File: config.mk
export PLATFORM = ihp-sg13g2
export DESIGN_NAME = collision_crash_manager
export DESIGN_NICKNAME = d
export VERILOG_FILES = /design/src/rtl/collision_crash_manager.sv
export SDC_FILE = /design/constraint.sdc
export NUM_CORES = 1
export LEC_CHECK = 0
export BUFFER_PORTS_ARGS = -buffer_cell sg13g2_buf_2
export CORE_ASPECT_RATIO = 1.5
export CORE_MARGIN = 22
export CORE_UTILIZATION = 45
export CTS_CLUSTER_DIAMETER = 100
export DETAILED_ROUTE_END_ITERATION = 16
export PLACE_DENSITY = 0.69
export SETUP_SLACK_MARGIN = 0.4
export SLEW_MARGIN = 15
export SYNTH_ARGS = -nofsm -noshare
export SYNTH_HDL_FRONTEND = slang
export SYNTH_SLANG_ARGS = --single-unit
File: constraint.sdc
create_clock -name clk -period 3.24 [get_ports clk]
set_input_delay 0.324 -clock clk [delete_from_list [all_inputs] [get_ports clk]]
set_output_delay 0.324 -clock clk [all_outputs]
set_load 0.005 [all_outputs]
File: src/rtl/collision_crash_manager.sv
// Player crash / invulnerability / lives controller. It checks player-vs-AI
// bounding-box overlap once per frame and steps the crash state machine on each frame strobe.
module collision_crash_manager #(
  parameter int START_LIVES   = 3,
  parameter int CRASH_FRAMES  = 60,
  parameter int INVULN_FRAMES = 90
) (
  input  logic              clk,
  input  logic              resetN,
  input  logic              frame_start,
  input  logic [0:4][0:10]  player_state,
  input  logic [0:4][0:10]  ai_state,
  output logic              collision,
  output logic              crash_active,
  output logic              invulnerable,
  output logic [2:0]        lives,
  output logic              game_over
);

  if (START_LIVES < 1 || START_LIVES > 7) begin : g_bad_lives
    $error("START_LIVES must be in 1..7");
  end
  if (CRASH_FRAMES < 1 || CRASH_FRAMES > 255) begin : g_bad_crash
    $error("CRASH_FRAMES must be in 1..255");
  end
  if (INVULN_FRAMES < 1 || INVULN_FRAMES > 255) begin : g_bad_invuln
    $error("INVULN_FRAMES must be in 1..255");
  end

  localparam logic [2:0] LIVES_INIT = 3'(START_LIVES);
  localparam logic [7:0] CRASH_CNT  = 8'(CRASH_FRAMES);
  localparam logic [7:0] INVULN_CNT = 8'(INVULN_FRAMES);

  typedef enum logic [1:0] {DRIVE, CRASH, INVULN, GAME_OVER} state_t;

  state_t     state_q, state_d;
  logic [7:0] cnt_q, cnt_d;
  logic [2:0] lives_q, lives_d;
  logic       coll_q, coll_d;
  logic [1:0] axis_ov;
  logic       hit;
  logic       unused_player_img;

  assign unused_player_img = ^player_state[0];

  // Axis 0 = x (fields 1/3), axis 1 = y (fields 2/4). Sums are taken in 12 bits so they never wrap.
  for (genvar a = 0; a < 2; a++) begin : g_axis
    logic [11:0] p_lo, p_len, a_lo, a_len;
    assign p_lo  = {1'b0, player_state[1+a]};
    assign p_len = {1'b0, player_state[3+a]};
    assign a_lo  = {1'b0, ai_state[1+a]};
    assign a_len = {1'b0, ai_state[3+a]};
    assign axis_ov[a] = (p_len != 12'd0) && (a_len != 12'd0) &&
                        (p_lo < a_lo + a_len) && (a_lo < p_lo + p_len);
  end

  assign hit = (ai_state[0] != 11'd0) && (&axis_ov);

  always_comb begin
    state_d = state_q;
    cnt_d   = cnt_q;
    lives_d = lives_q;
    coll_d  = 1'b0;
    if (frame_start) begin
      unique case (state_q)
        DRIVE: begin
          if (hit) begin
            coll_d = 1'b1;
            if (lives_q > 3'd1) begin
              lives_d = lives_q - 3'd1;
              cnt_d   = CRASH_CNT;
              state_d = CRASH;
            end else begin
              lives_d = 3'd0;
              state_d = GAME_OVER;
            end
          end
        end
        CRASH: begin
          if (cnt_q == 8'd1) begin
            cnt_d   = INVULN_CNT;
            state_d = INVULN;
          end else begin
            cnt_d = cnt_q - 8'd1;
          end
        end
        INVULN: begin
          if (cnt_q == 8'd1) state_d = DRIVE;
          else               cnt_d = cnt_q - 8'd1;
        end
        default: ;
      endcase
    end
  end

  always_ff @(posedge clk or negedge resetN) begin
    if (!resetN) begin
      state_q <= DRIVE;
      cnt_q   <= 8'd0;
      lives_q <= LIVES_INIT;
      coll_q  <= 1'b0;
    end else begin
      state_q <= state_d;
      cnt_q   <= cnt_d;
      lives_q <= lives_d;
      coll_q  <= coll_d;
    end
  end

  assign collision    = coll_q;
  assign crash_active = (state_q == CRASH);
  assign invulnerable = (state_q == INVULN);
  assign game_over    = (state_q == GAME_OVER);
  assign lives        = lives_q;

endmodule

# Yosys cells after proc, flatten, opt, wreduce, memory -nomap -nowiden
# Cells that the tools add are included.
# Widths: inputs -> output; s select.
dict set report classes {
  add_sub_neg 6
  n_lt_le_gt_ge 5
  n_eq_ne 9
  n_mux 14
  reduce_logical 18
}
# op count
set op_table {}
lappend op_table {{$add 11x11->12} 4}
lappend op_table {{$lt 11x12->1} 4}
lappend op_table {{$reduce_bool 12->1} 4}
lappend op_table {{$mux 8} 4}
lappend op_table {{$pmux 8 s3} 1}
lappend op_table {{$reduce_bool 11->1} 1}
lappend op_table {{$reduce_and 5->1} 2}
lappend op_table {{$eq 8x1->1 const B} 1}
lappend op_table {{$mux 2} 4}
lappend op_table {{$sub 8x1->8 const B} 1}
lappend op_table {{$logic_and 1x1->1} 7}
lappend op_table {{$ne 2x2->1 const B} 3}
lappend op_table {{$pmux 2 s3} 1}
lappend op_table {{$eq 2x2->1 const B} 2}
lappend op_table {{$ne 2x1->1 const B} 2}
lappend op_table {{$gt 3x1->1 const B} 1}
lappend op_table {{$mux 1} 3}
lappend op_table {{$mux 3} 1}
lappend op_table {{$reduce_and 3->1} 1}
lappend op_table {{$reduce_bool 3->1} 1}
lappend op_table {{$sub 3x1->3 const B} 1}
lappend op_table {{$eq 2x1->1 const B} 1}
lappend op_table {{$logic_not 2->1} 1}
lappend op_table {{$reduce_and 2->1} 1}
dict set report totals {
  ff_bits 14
}

# Longest topological paths before layout
# Gate-level depths: netlist of the first run.
dict set report logic_depth {
  word_depth 9
  mapped_depth 17
  depth_no_buf 13
}

# Worst setup path before layout of the first run
# OpenSTA, ideal clock, no wires.
dict set report synth_path {
  kind {input -> register}
  start {input player_state[24] (netlist bit)}
  end {register lives_q[0], in the netlist lives[0]}
  setup_ps 118
  t_arrival_ps 2329
  t_required_ps 3122
  path_slack_ps 793
  path_stages 16
  n_path_buf 3
  path_cell_list {buf_8 -> or2_1 -> nand3_1 -> nand4_1 -> a221oi_1 -> buf_2 -> o21ai_1 -> a221oi_1 -> xnor2_1 -> nor2_1 -> a221oi_1 -> and4_1 -> nand4_1 -> or4_1 -> buf_4 -> mux2_1}
}
dict set report synth_via {
  elab_chain_cells 6
}
# element line
set synth_lines {}
lappend synth_lines {{start, declared} 11} ;# input logic [0:4][0:10] player_state,
lappend synth_lines {{$add 11x11->12 / $lt 11x12->1 (equally long branches)} 54} ;# (p_lo < a_lo + a_len) && (a_lo < p_lo + p_len);
lappend synth_lines {{$lt 11x12->1 / $logic_and 1x1->1 (equally long branches)} {54, 53}}
lappend synth_lines {{$logic_and 1x1->1 *} 54}
lappend synth_lines {{$reduce_and 2->1 *} 57} ;# assign hit = (ai_state[0] != 11'd0) && (&axis_ov);
lappend synth_lines {{$logic_and 1x1->1 *} 57}
lappend synth_lines {{$reduce_and 3->1 (no line) *} -}
lappend synth_lines {{end signal, assigned} 105} ;# lives_q <= lives_d;
lappend synth_lines {{end, declared} 38} ;# logic [2:0] lives_q, lives_d;
# Every way passes the cells marked *; elsewhere a longest branch is shown, timed or not.
# A chain may end at the register's enable or synchronous reset.

# Worst setup path after layout of the first run
# Same ends and word-level chain as after synthesis.

==> metrics.yaml, run 1 <==
run_status: "completed"
initial_core_util_pct: 45.5
dp.cells: 830
num_antenna_cells: 0
number_of_max_fanout_violations_in_the_final_report: 0
cts_made_buffers: 3
clkLatencyLatePin_ps: 130
synth_area_leader_cell: "sg13g2_dfrbpq_1"
viasPerCell: 6.31
worst_setup_end_kind: "register"
routed_wirelength_um: 18900
p_leak_nw: 583
routed_wire_length_per_instance_um: 22.5
overall_global_routing_usage_pct: 7.88
fmax_mhz: 376
final_cells: 839
fin_nets: 954
detail_route.drc_violations: 0
metal3_wirelength_from_detailed_routing_um: 7460
cts_repair_resizes: 0
routabilityCongestion: 0.580
period_needed_ps: 2660
antenna_found_initial: 0
design.die.area_sq_um: 31700
most-common-layout-cells: "111 x sg13g2_buf_2, 76 x sg13g2_nor2_1, 68 x sg13g2_o21ai_1"
grt_setup_unrepaired: "no"
worst_r2r_startpoint: "cnt_q[0]$_DFFE_PN0P_"
drv_slew: 0
layout_commonest_cell: "sg13g2_buf_2"
first_pass_iters: 5
timing.hold.worst_endpoint: "lives[2]$_DFFE_PN0P_"
globalRoute.totalOverflow: 0
cts-htree-levels: 1
syn_avg_cell_area_sq_um: 10.3
clk_transition_reported_paths_ps: 30
design_area_sq_um: 8650
n_tap_cell: 0
global_route_wire_length_before_repair_um: 29600
netlist_area_sq_um: 8020
clock_tree.buffer_depth: 2
finalCritPeriodShare_pct: 82.1
rows: 43
synth.ff_latch_count: 14
chipHeight_um: 207
mappedNetlistNets: 888
path_max_fanout: 7
worstRegToRegCells: 8
drt.antenna.violating_nets: 0
first_global_vias: 4781
wirelength_metal2_um: 10500
drive_above_1_share_pct: 13.8
yosys.area.top_type_share_pct: 8.56
synth-seq-area-share_pct: 8.56
synth_warnings: 1
r2r-end: "cnt_q[6]$_DFFE_PN0P_"
pin_count_of_the_biggest_net_entering_global_routing: 9
pwr_density_cell_nw_per_um2: 139
worstPathRequired_ps: 3250
timing.hold.worst.start: "lives[2]$_DFFE_PN0P_"
hold_depth: 2
critical_path_arrival_ps: 2670
netlist_top_cells_area: "sg13g2_dfrbpq_1 8.6%, sg13g2_xnor2_1 8.0%, sg13g2_o21ai_1 7.7%"
total_metal4_wirelength_after_detailed_routing_um: 915
place_hpwl_um: 16100
placement.io_buffers: 108
worst_hold_path_type: "reg2reg"
max-vdd-ir-drop_v: 0.00247
clockRootBuffer: "sg13g2_buf_8"
tns_ps: 0
yosys.cell_types.count: 31
cts.sink_count: 14
regToRegSetupSlack_ps: 1630
core-area_sq_um: 17600
timing.final.hold_violations: 0
fin_worst_skew_ps: 2.16
detailroute.via_count: 5295
drv.max_cap_violation_count: 0
timing.setup.critical_path_class: "in2reg"
tritoncts: "built"
detailedRoute.firstIterationViolations: 359
fp.dieW_um: 153
finalSetupViolCount: 0
setup.worst_path.start_class: "input pin"
worst_margin_pin_slew_ps: 356
dpl_cell_area_sq_um: 8530
timing.slew.headroom_pct: 85.8
layout-area-overhead-vs-synth_pct: 7.92
floorplan.io_pins: 120
synthCells: 775
==> Yosys cell counts <==
cell type	count
sg13g2_nor2_1	76
sg13g2_o21ai_1	68
sg13g2_nand2_1	64
sg13g2_buf_1	60
sg13g2_a21oi_1	52
sg13g2_inv_1	50
sg13g2_xnor2_1	44
sg13g2_nand3_1	43
sg13g2_nand2b_1	30
sg13g2_a22oi_1	27
sg13g2_nor3_1	27
sg13g2_nor4_1	25
sg13g2_xor2_1	25
sg13g2_and2_1	24
sg13g2_a221oi_1	20
sg13g2_nand4_1	17
sg13g2_or2_1	17
sg13g2_nor2b_1	16
sg13g2_or3_1	15
sg13g2_dfrbpq_1	14
sg13g2_a21o_1	13
sg13g2_mux2_1	8
sg13g2_nand3b_1	8
sg13g2_or4_1	7
sg13g2_buf_2	6
sg13g2_and3_1	5
sg13g2_and4_1	5
sg13g2_buf_4	5
sg13g2_buf_8	2
sg13g2_nor3_2	1
sg13g2_nor4_2	1
==> how the worst max path moves through the flow <==
stage	start	end	slack [ps]	depth (start not counted)
3_5_place_dp	player_state[33]	lives[1]$_DFFE_PN1P_	410	14
3_3_place_gp	player_state[24]	lives[0]$_DFFE_PN1P_	440	16
6_report	player_state[24]	lives[0]$_DFFE_PN1P_	580	16
4_1_cts	player_state[33]	lives[1]$_DFFE_PN1P_	540	14
5_1_grt	player_state[33]	lives[1]$_DFFE_PN1P_	410	16
2_1_floorplan	player_state[24]	lives[0]$_DFFE_PN1P_	790	16
==> layout make-up <==
type                            instances  area (sq um)
Clock buffer                            3          70.8
Fill cell                            1172          8980
Inverter                               50           272
Multi-Input combinational cell        638          6450
Sequential cell                        14           686
Timing Repair Buffer                  134          1170
==> report_power, final <==
group	internal, mW	switching [mW]
clock network	0.0684	0.0407
registers	0.326	0.0456
logic	0.325	0.400
total	0.719	0.486
==> logic make-up (layout without fill, tap and decap cells) <==
group | count (synthesis) | after routing | synth area share, %
and+or+nand+nor | 381 | 381 | 43.2
AOI/OAI and AO/OA | 180 | 180 | 22.9
buffers and inverters | 123 | 187 | 11.0
xor gates and xnor gates | 69 | 69 | 12.5
DFF | 14 | 14 | 8.56
muxes | 8 | 8 | 1.81
==> layer usage <==
metal / share of wire (%) / global-route usage [%] / vias up
Metal2: 56 / 22.4 / 2292
Metal5: 0 / 0 / -
Metal1: - / - / 2819
Metal4: 4.8 / 0 / 0
Metal3: 40 / 10.7 / 184
==> registers in the layout, indices dropped and copies added, names as in the netlist <==
signal / flops
cnt_q: 8
lives: 3
state_q: 2
collision: 1
==> stage by stage <==
step / total power, mW / hold WS (ps) / setup WS, ps / util, %
after floorplan: 0.920 / 285 / 793 / -
after global placement: 1.08 / 299 / 440 / 48.4
after detailed placement: 1.09 / 303 / 410 / 48.4
after CTS: 1.20 / 311 / 545 / 48.8
after global routing: 1.32 / 347 / 408 / 49.1
final: 1.21 / 310 / 579 / 49.1
==> what timing repair did <==
action | in CTS | in global routing
setup buffers | 0 | 6
setup endpoints to repair | 0 | 11
hold buffers | 0 | 0
hold endpoints to repair | 0 | 0
==> critical path: stages <==
cell and delay [ps]:
sg13g2_buf_2 100, sg13g2_or2_1 140, sg13g2_nand3_1 90, sg13g2_nand4_1 120, sg13g2_a221oi_1 210, sg13g2_buf_1 170
sg13g2_nor4_1 70, sg13g2_a221oi_1 230, sg13g2_xnor2_1 180, sg13g2_nor2_1 60, sg13g2_a221oi_1 130, sg13g2_and4_1 170
sg13g2_nand4_1 100, sg13g2_buf_1 170, sg13g2_or4_1 250, sg13g2_mux2_1 150
Note: power is estimated with default switching activity, not from simulation.
==> run 2, diff against run 1 <==
--- a/config.mk
+++ b/config.mk
@@ -11,7 +11,7 @@
 export CORE_UTILIZATION = 45
 export CTS_CLUSTER_DIAMETER = 100
 export DETAILED_ROUTE_END_ITERATION = 16
-export PLACE_DENSITY = 0.69
+export PLACE_DENSITY = 0.71
 export SETUP_SLACK_MARGIN = 0.4
 export SLEW_MARGIN = 15
 export SYNTH_ARGS = -nofsm -noshare
==> constraint.sdc (replaced) <==
create_clock -name clk -period 2.2 [get_ports clk]
set_input_delay 0.22 -clock clk [delete_from_list [all_inputs] [get_ports clk]]
set_output_delay 0.22 -clock clk [all_outputs]
set_load 0.005 [all_outputs]
==> run 2 against run 1 <==
  * The flow now finishes with violations (setup timing)
  * Clock skew is 1.2 ps lower
  * Worst hold slack worse by 1.0 ps
  * Flip-flop and latch count stayed put
  * Sequential power is 49% higher
  * Setup slack worse by 690 ps
  * Final cell count is 18% higher
  * Highest routed layer unchanged
  * Critical path depth stayed put
  * Combinational power is 68% higher
  * Sequential share of layout area is 1.1 points lower
==> metrics.yaml, run 2 (synthesis gave the netlist of run 1 again) <==
finalSetupViolCount: 14  # +14
clock_tree.buffer_depth: 2  # unchanged
number_of_max_fanout_violations_in_the_final_report: 0  # unchanged
final_core_utilization_pct: 57.3  # +8.2 points
viasPerCell: 5.96  # -5.6%
detailedRoute.firstIterationViolations: 368  # +2.5%
worst_margin_pin_slew_ps: 325  # -30.6 ps
routed_wire_length_per_instance_um: 21.3  # -5.1%
holdBufCountCts: 0  # unchanged
wirelength_metal2_um: 12100  # +15%
finalCritPeriodShare_pct: 105
dp.cells: 955  # +15%
worst_setup_end_kind: "register"
timing.slew.headroom_pct: 87.0  # +1.2 points
initial_core_util_pct: 45.5  # unchanged
most-common-layout-cells: "155 x sg13g2_buf_1, 115 x sg13g2_buf_2, 74 x sg13g2_nor2_1"
rows: 43  # unchanged
metal3_wirelength_from_detailed_routing_um: 7720  # +3.4%
period_needed_ps: 2320
clkLatencyLatePin_ps: 130  # about the same
antenna_found_initial: 0  # unchanged
routabilityCongestion: 0.591  # +1.9%
fin_worst_skew_ps: 0.991  # -1.17 ps
layout_commonest_cell: "sg13g2_buf_1"
cts-htree-levels: 1  # unchanged
overall_global_routing_usage_pct: 8.74  # +0.86 points
drive_above_1_share_pct: 14.9  # +1.0 points
pin_count_of_the_biggest_net_entering_global_routing: 9  # unchanged
timing.critical_path.slowest_stage_cell: "sg13g2_o21ai_1"
cts.sink_count: 14  # unchanged
n_tap_cell: 0  # unchanged
cts_made_buffers: 3  # unchanged
largest-register: "cnt_q"
clockRootBuffer: "sg13g2_buf_8"
clk_transition_reported_paths_ps: 30  # about the same
final_cells: 989  # +18%
failed_checks: "setup timing"
final-seq-area_sq_um: 686  # unchanged
drv_slew: 0  # unchanged
fp.dieW_um: 153  # unchanged
hold_ws_ps: 309  # -1.03 ps
worst_hold_path_type: "reg2reg"
worstPathRequired_ps: 2210  # -1040 ps
timing.critical_path.mode_cell: "sg13g2_a221oi_1"
critical_path.cell_chain: "buf_16, nand2_2, o21ai_1, buf_2, a22oi_1, a221oi_1, buf_1, or2_1, mux2_1, nor3_1, a221oi_1, or3_1, a221oi_1, buf_4, or4_1, mux2_1"
chipHeight_um: 207  # unchanged
p_leak_nw: 510  # -12%
placement.setup.worst_slack_ps: -251  # -660 ps
detail_route.drc_violations: 0  # unchanged
tns_ps: -1040  # -1040 ps
total_metal4_wirelength_after_detailed_routing_um: 1280  # +40%
timing.final.hold_violations: 0  # unchanged
fin_nets: 1104  # +16%
p_total_mw: 1.93  # +60%
layout_setup_ws_ps: -115  # -695 ps
design.die.area_sq_um: 31700  # unchanged
highest-signal-layer: "Metal4"
global_route_wire_length_before_repair_um: 32800  # +11%
num_antenna_cells: 0  # unchanged
design_area_sq_um: 10100  # +17%
fillerInstances: 1095  # -6.6%
max-vdd-ir-drop_v: 0.00444  # +80%
pwr_density_cell_nw_per_um2: 191  # +37%
routed_wirelength_um: 21100  # +12%
layout-area-overhead-vs-synth_pct: 26.0
dpl_cell_area_sq_um: 9500  # +11%
path_max_fanout: 6  # -1
placement.io_buffers: 108  # unchanged
fmax_mhz: 432
critical_path_arrival_ps: 2330  # -340 ps
timing.setup.critical_path_class: "in2reg"
run_status: "finished, violations left"
drv.max_cap_violation_count: 0  # unchanged
grt_setup_unrepaired: "yes"
setup.worst_path.start_class: "input pin"
first_pass_iters: 4  # -1
drt.antenna.violating_nets: 0  # unchanged
cpPeakStageDelay_ps: 230  # -20 ps
globalRoute.totalOverflow: 0  # unchanged
core-area_sq_um: 17600  # unchanged
detailroute.via_count: 5893  # +11%
multi_input_area_sq_um: 6520  # +1.2%
floorplan.io_pins: 120  # unchanged
place_hpwl_um: 17700  # +9.5%
tritoncts: "built"
largest_reg_flops: 8  # unchanged
first_global_vias: 5361  # +12%
## run 2: cell count changes in the layout (fill, tap and decap cells not counted), moves of 3 or more
cell / change
sg13g2_buf_1: +132
sg13g2_buf_16: +4
sg13g2_buf_2: +4
sg13g2_buf_4: +4
sg13g2_buf_8: +6
sg13g2_nor3_1: -3
sg13g2_nor3_2: +3
## run 2: layer usage
| layer | vias up | GRT usage (%) |
|---|---|---|
| Metal1 | 3127 | - |
| Metal2 | 2533 | 25.7 |
| Metal3 | 233 | 11.1 |
| Metal4 | 0 | 0.237 |
| Metal5 | - | 0 |
## run 2: report_power, final
part / internal, mW / switching [mW]
combinational: 0.584 / 0.638
sequential: 0.481 / 0.0723
clock: 0.101 / 0.0570
total: 1.17 / 0.767
## run 2: layout make-up
class,instances,share of cell area [%]
sequential,14,6.79
clock buffer,3,0.700
multi-input combinational,638,64.6
timing repair buffer,284,25.2
inverter,50,2.71
## run 2: final timing paths
check,start,to,slack (ps),cells past startpoint
setup reg to reg,cnt_q[1]$_DFFE_PN0P_,cnt_q[6]$_DFFE_PN0P_,600,8
max in group asynchronous,resetN,cnt_q[4]$_DFFE_PN0P_,1570,2
hold / removal,lives[2]$_DFFE_PN0P_,lives[2]$_DFFE_PN0P_,310,2
min in group asynchronous,resetN,lives[0]$_DFFE_PN1P_,340,1
hold reg to reg,lives[2]$_DFFE_PN0P_,lives[2]$_DFFE_PN0P_,310,2
setup / recovery,player_state[11],lives[0]$_DFFE_PN1P_,-120,16
## run 2: critical path, delay by kind of cell
family	cells	cell delay (ps)
AO/OA/AOI/OAI	5	710
multiplexers	2	340
buffers and inverters	4	490
AND/OR/NAND/NOR	5	570
## run 2: repair_timing
| action | CTS | global route |
|---|---|---|
| resized for setup | 20 | 13 |
| pin swaps | 28 | 14 |
| setup buffers | 25 | 6 |
| endpoints found under the setup margin | 14 | 14 |
| cloned | 0 | 0 |
==> run 3, diff against run 2 <==
--- a/config.mk
+++ b/config.mk
@@ -11,9 +11,10 @@
 export CORE_UTILIZATION = 45
 export CTS_CLUSTER_DIAMETER = 100
 export DETAILED_ROUTE_END_ITERATION = 16
-export PLACE_DENSITY = 0.71
+export PLACE_DENSITY = 0.69
 export SETUP_SLACK_MARGIN = 0.4
 export SLEW_MARGIN = 15
 export SYNTH_ARGS = -nofsm -noshare
 export SYNTH_HDL_FRONTEND = slang
 export SYNTH_SLANG_ARGS = --single-unit
+export TNS_END_PERCENT = 30
==> constraint.sdc (replaced) <==
create_clock -name clk -period 2.55 [get_ports clk]
set_input_delay 0.255 -clock clk [delete_from_list [all_inputs] [get_ports clk]]
set_output_delay 0.255 -clock clk [all_outputs]
set_load 0.005 [all_outputs]
==> run 3 against run 2 <==
  * The flow now finishes without violations
  * Global-route usage fell by 0.69 points
  * Clock power shrank 14%
  * Setup slack improved by 310 ps
  * Count of clock-buffer cells in the layout unchanged
  * Non-clock buffer count fell by 97
  * Routed wire length fell by 7.7%
  * Clock skew up 1.2 ps
  * Design area fell by 8.2%
  * Register-to-register slack improved by 320 ps
  * Total power fell by 17%
  * Sequential share of layout area is 0.61 points higher
  * Combinational power is 19% lower
  * Critical endpoint is now lives[1]$_DFFE_PN1P_
==> metrics.yaml, run 3 (synthesis gave the netlist of run 1 again) <==
layout_setup_ws_ps: 193  # +308 ps
drt.antenna.violating_nets: 0  # unchanged
setup.worst_path.start_class: "input pin"
worst_margin_pin_slew_ps: 332  # +6.68 ps
routabilityCongestion: 0.585  # -0.93%
path_max_fanout: 6  # unchanged
highest-signal-layer: "Metal4"
seq_power_share_pct: 29.9  # +1.3 points
placement.setup.worst_slack_ps: -76.4  # +175 ps
antenna_found_initial: 0  # unchanged
most-common-layout-cells: "113 x sg13g2_buf_2, 73 x sg13g2_nor2_1, 68 x sg13g2_o21ai_1"
detailroute.via_count: 5424  # -8.0%
drv.max_cap_violation_count: 0  # unchanged
period_needed_ps: 2360
initial_core_util_pct: 45.5  # unchanged
place_hpwl_um: 16600  # -6.2%
cpPeakStageDelay_ps: 210  # -20 ps
num_antenna_cells: 0  # unchanged
clkLatencyLatePin_ps: 130  # about the same
timing.final.hold_violations: 0  # unchanged
placement.io_buffers: 108  # unchanged
critical_path.cell_chain: "buf_2, xnor2_1, or3_1, a221oi_1, a21o_1, nand4_1, a22oi_1, a221oi_1, or4_1, a21oi_1, nand3b_1, nand4_1, buf_4, buf_4, nor3_2, mux2_1"
drv_slew: 0  # unchanged
cts.sink_count: 14  # unchanged
pwr-share-clk_pct: 8.5  # +0.3 points
finalCritPeriodShare_pct: 92.4
clk_transition_reported_paths_ps: 30  # about the same
power_switching_mw: 0.633  # -18%
worstPathRequired_ps: 2560  # +350 ps
max-vdd-ir-drop_v: 0.00702  # +58%
grt_setup_unrepaired: "yes"
pwr_density_cell_nw_per_um2: 172  # -10%
finalSetupViolCount: 0  # -14
p_total_mw: 1.60  # -17%
total_metal4_wirelength_after_detailed_routing_um: 1080  # -16%
pin_count_of_the_biggest_net_entering_global_routing: 9  # unchanged
layout-area-overhead-vs-synth_pct: 15.6
routed_wire_length_per_instance_um: 21.8  # +2.3%
fin_nets: 1007  # -8.8%
p_leak_nw: 542  # +6.1%
largest_reg_flops: 8  # unchanged
first_pass_iters: 4  # unchanged
layout_commonest_cell: "sg13g2_buf_2"
number_of_max_fanout_violations_in_the_final_report: 0  # unchanged
wirelength_metal2_um: 11100  # -8.1%
core-area_sq_um: 17600  # unchanged
worstRegToRegCells: 8  # unchanged
run_status: "completed"
drive_above_1_share_pct: 15.4  # +0.50 points
overall_global_routing_usage_pct: 8.05  # -0.69 points
floorplan.io_pins: 120  # unchanged
worst_setup_end_kind: "register"
worst_hold_path_type: "reg2reg"
n_tap_cell: 0  # unchanged
detail_route.drc_violations: 0  # unchanged
clock_tree.buffer_depth: 2  # unchanged
fp.dieW_um: 153  # unchanged
fmax_mhz: 424
design.die.area_sq_um: 31700  # unchanged
share_comb_of_total_power_pct: 61.6  # -1.6 points
global_route_wire_length_before_repair_um: 30300  # -7.8%
worst-path-stages: 16  # unchanged
cts_made_buffers: 3  # unchanged
metal3_wirelength_from_detailed_routing_um: 7270  # -5.8%
detailedRoute.firstIterationViolations: 338  # -8.2%
first_global_vias: 4884  # -8.9%
timing.critical_path.slowest_stage_cell: "sg13g2_or4_1"
intPower_mw: 0.963  # -17%
clockRootBuffer: "sg13g2_buf_8"
chipHeight_um: 207  # unchanged
worst_path_dominant_cell_family: "simple AND/OR/NAND/NOR gates"
rows: 43  # unchanged
sw_frac_of_total_pct: 39.6  # -0.047 points
fillerInstances: 1188  # +8.5%
critical_path_arrival_ps: 2370  # +40 ps
tritoncts: "built"
globalRoute.totalOverflow: 0  # unchanged
holdBufCountCts: 0  # unchanged
fin_worst_skew_ps: 2.16  # +1.17 ps
timing.slew.headroom_pct: 86.8  # -0.27 points
viasPerCell: 6.08  # +2.1%
hold_depth: 2  # unchanged
cts-htree-levels: 1  # unchanged
routed_wirelength_um: 19500  # -7.7%
critical_path.n_buffers_inverters: 3  # -1
largest-register: "cnt_q"
timing.setup.critical_path_class: "in2reg"
==> run 3: cell types whose count changed in the layout (fill, tap and decap cells not counted), sizes merged <==
cell	previous run	this run
buf	287	190
==> run 3: area by class of cell <==
type                       count  area [sq um]  share of cell area (%)
timing repair buffer         187          1740                    18.8
sequential                    14           686                    7.40
clock buffer                   3          70.8                   0.763
multi-input combinational    638          6500                    70.1
inverter                      50           272                    2.94
==> run 3: final timing paths <==
| check | endpoint | slack [ps] | start |
|---|---|---|---|
| max reg2reg | cnt_q[6]$_DFFE_PN0P_ | 920 | cnt_q[0]$_DFFE_PN0P_ |
| max | lives[1]$_DFFE_PN1P_ | 190 | player_state[23] |
| min reg2reg | lives[2]$_DFFE_PN0P_ | 310 | lives[2]$_DFFE_PN0P_ |
| min in group asynchronous | collision$_DFF_PN0_ | 370 | resetN |
| max in group asynchronous | cnt_q[3]$_DFFE_PN0P_ | 1870 | resetN |
| min | lives[2]$_DFFE_PN0P_ | 310 | lives[2]$_DFFE_PN0P_ |
==> run 3: metal layers <==
metal	vias to the layer above	GRT usage (%)
Metal1	2928	-
Metal2	2308	23.5
Metal3	188	10.4
Metal4	0	0.103
Metal5	-	0
==> run 3: what timing repair did <==
item,in CTS,in global routing
resized for setup,20,6
endpoints found under the setup margin,14,14
pin swaps,24,19
setup buffers,18,5
==> run 3: metrics by stage <==
step	instance area (sq um)	instances	util (%)	TNS, ps	hold slack (ps)
after floorplan	8050	775	-	0	285
after global placement	8830	866	50.1	-124	310
after detailed placement	8830	866	50.1	-298	304
after CTS	9170	887	52.0	0	312
after global routing	9270	892	52.6	-18.8	348
final	9270	892	52.6	0	309
==> run 3: worst register-to-register path: stages (launching register included) <==
cell,delay (ps)
sg13g2_dfrbpq_1,220
sg13g2_nor3_1,260
sg13g2_nand2b_1,240
sg13g2_nor3_1,260
sg13g2_nand2_1,130
sg13g2_o21ai_1,130
sg13g2_nand2_1,70
sg13g2_nor4_1,120
sg13g2_a221oi_1,60
==> run 3: power groups by stage <==
stage	clock, mW	combinational (mW)	sequential, mW
5_1_grt	0.145	1.10	0.490
3_5_place_dp	0	0.933	0.480
3_3_place_gp	0	0.924	0.478
4_1_cts	0.138	0.968	0.477
2_1_floorplan	0	0.721	0.450
6_report	0.136	0.983	0.478
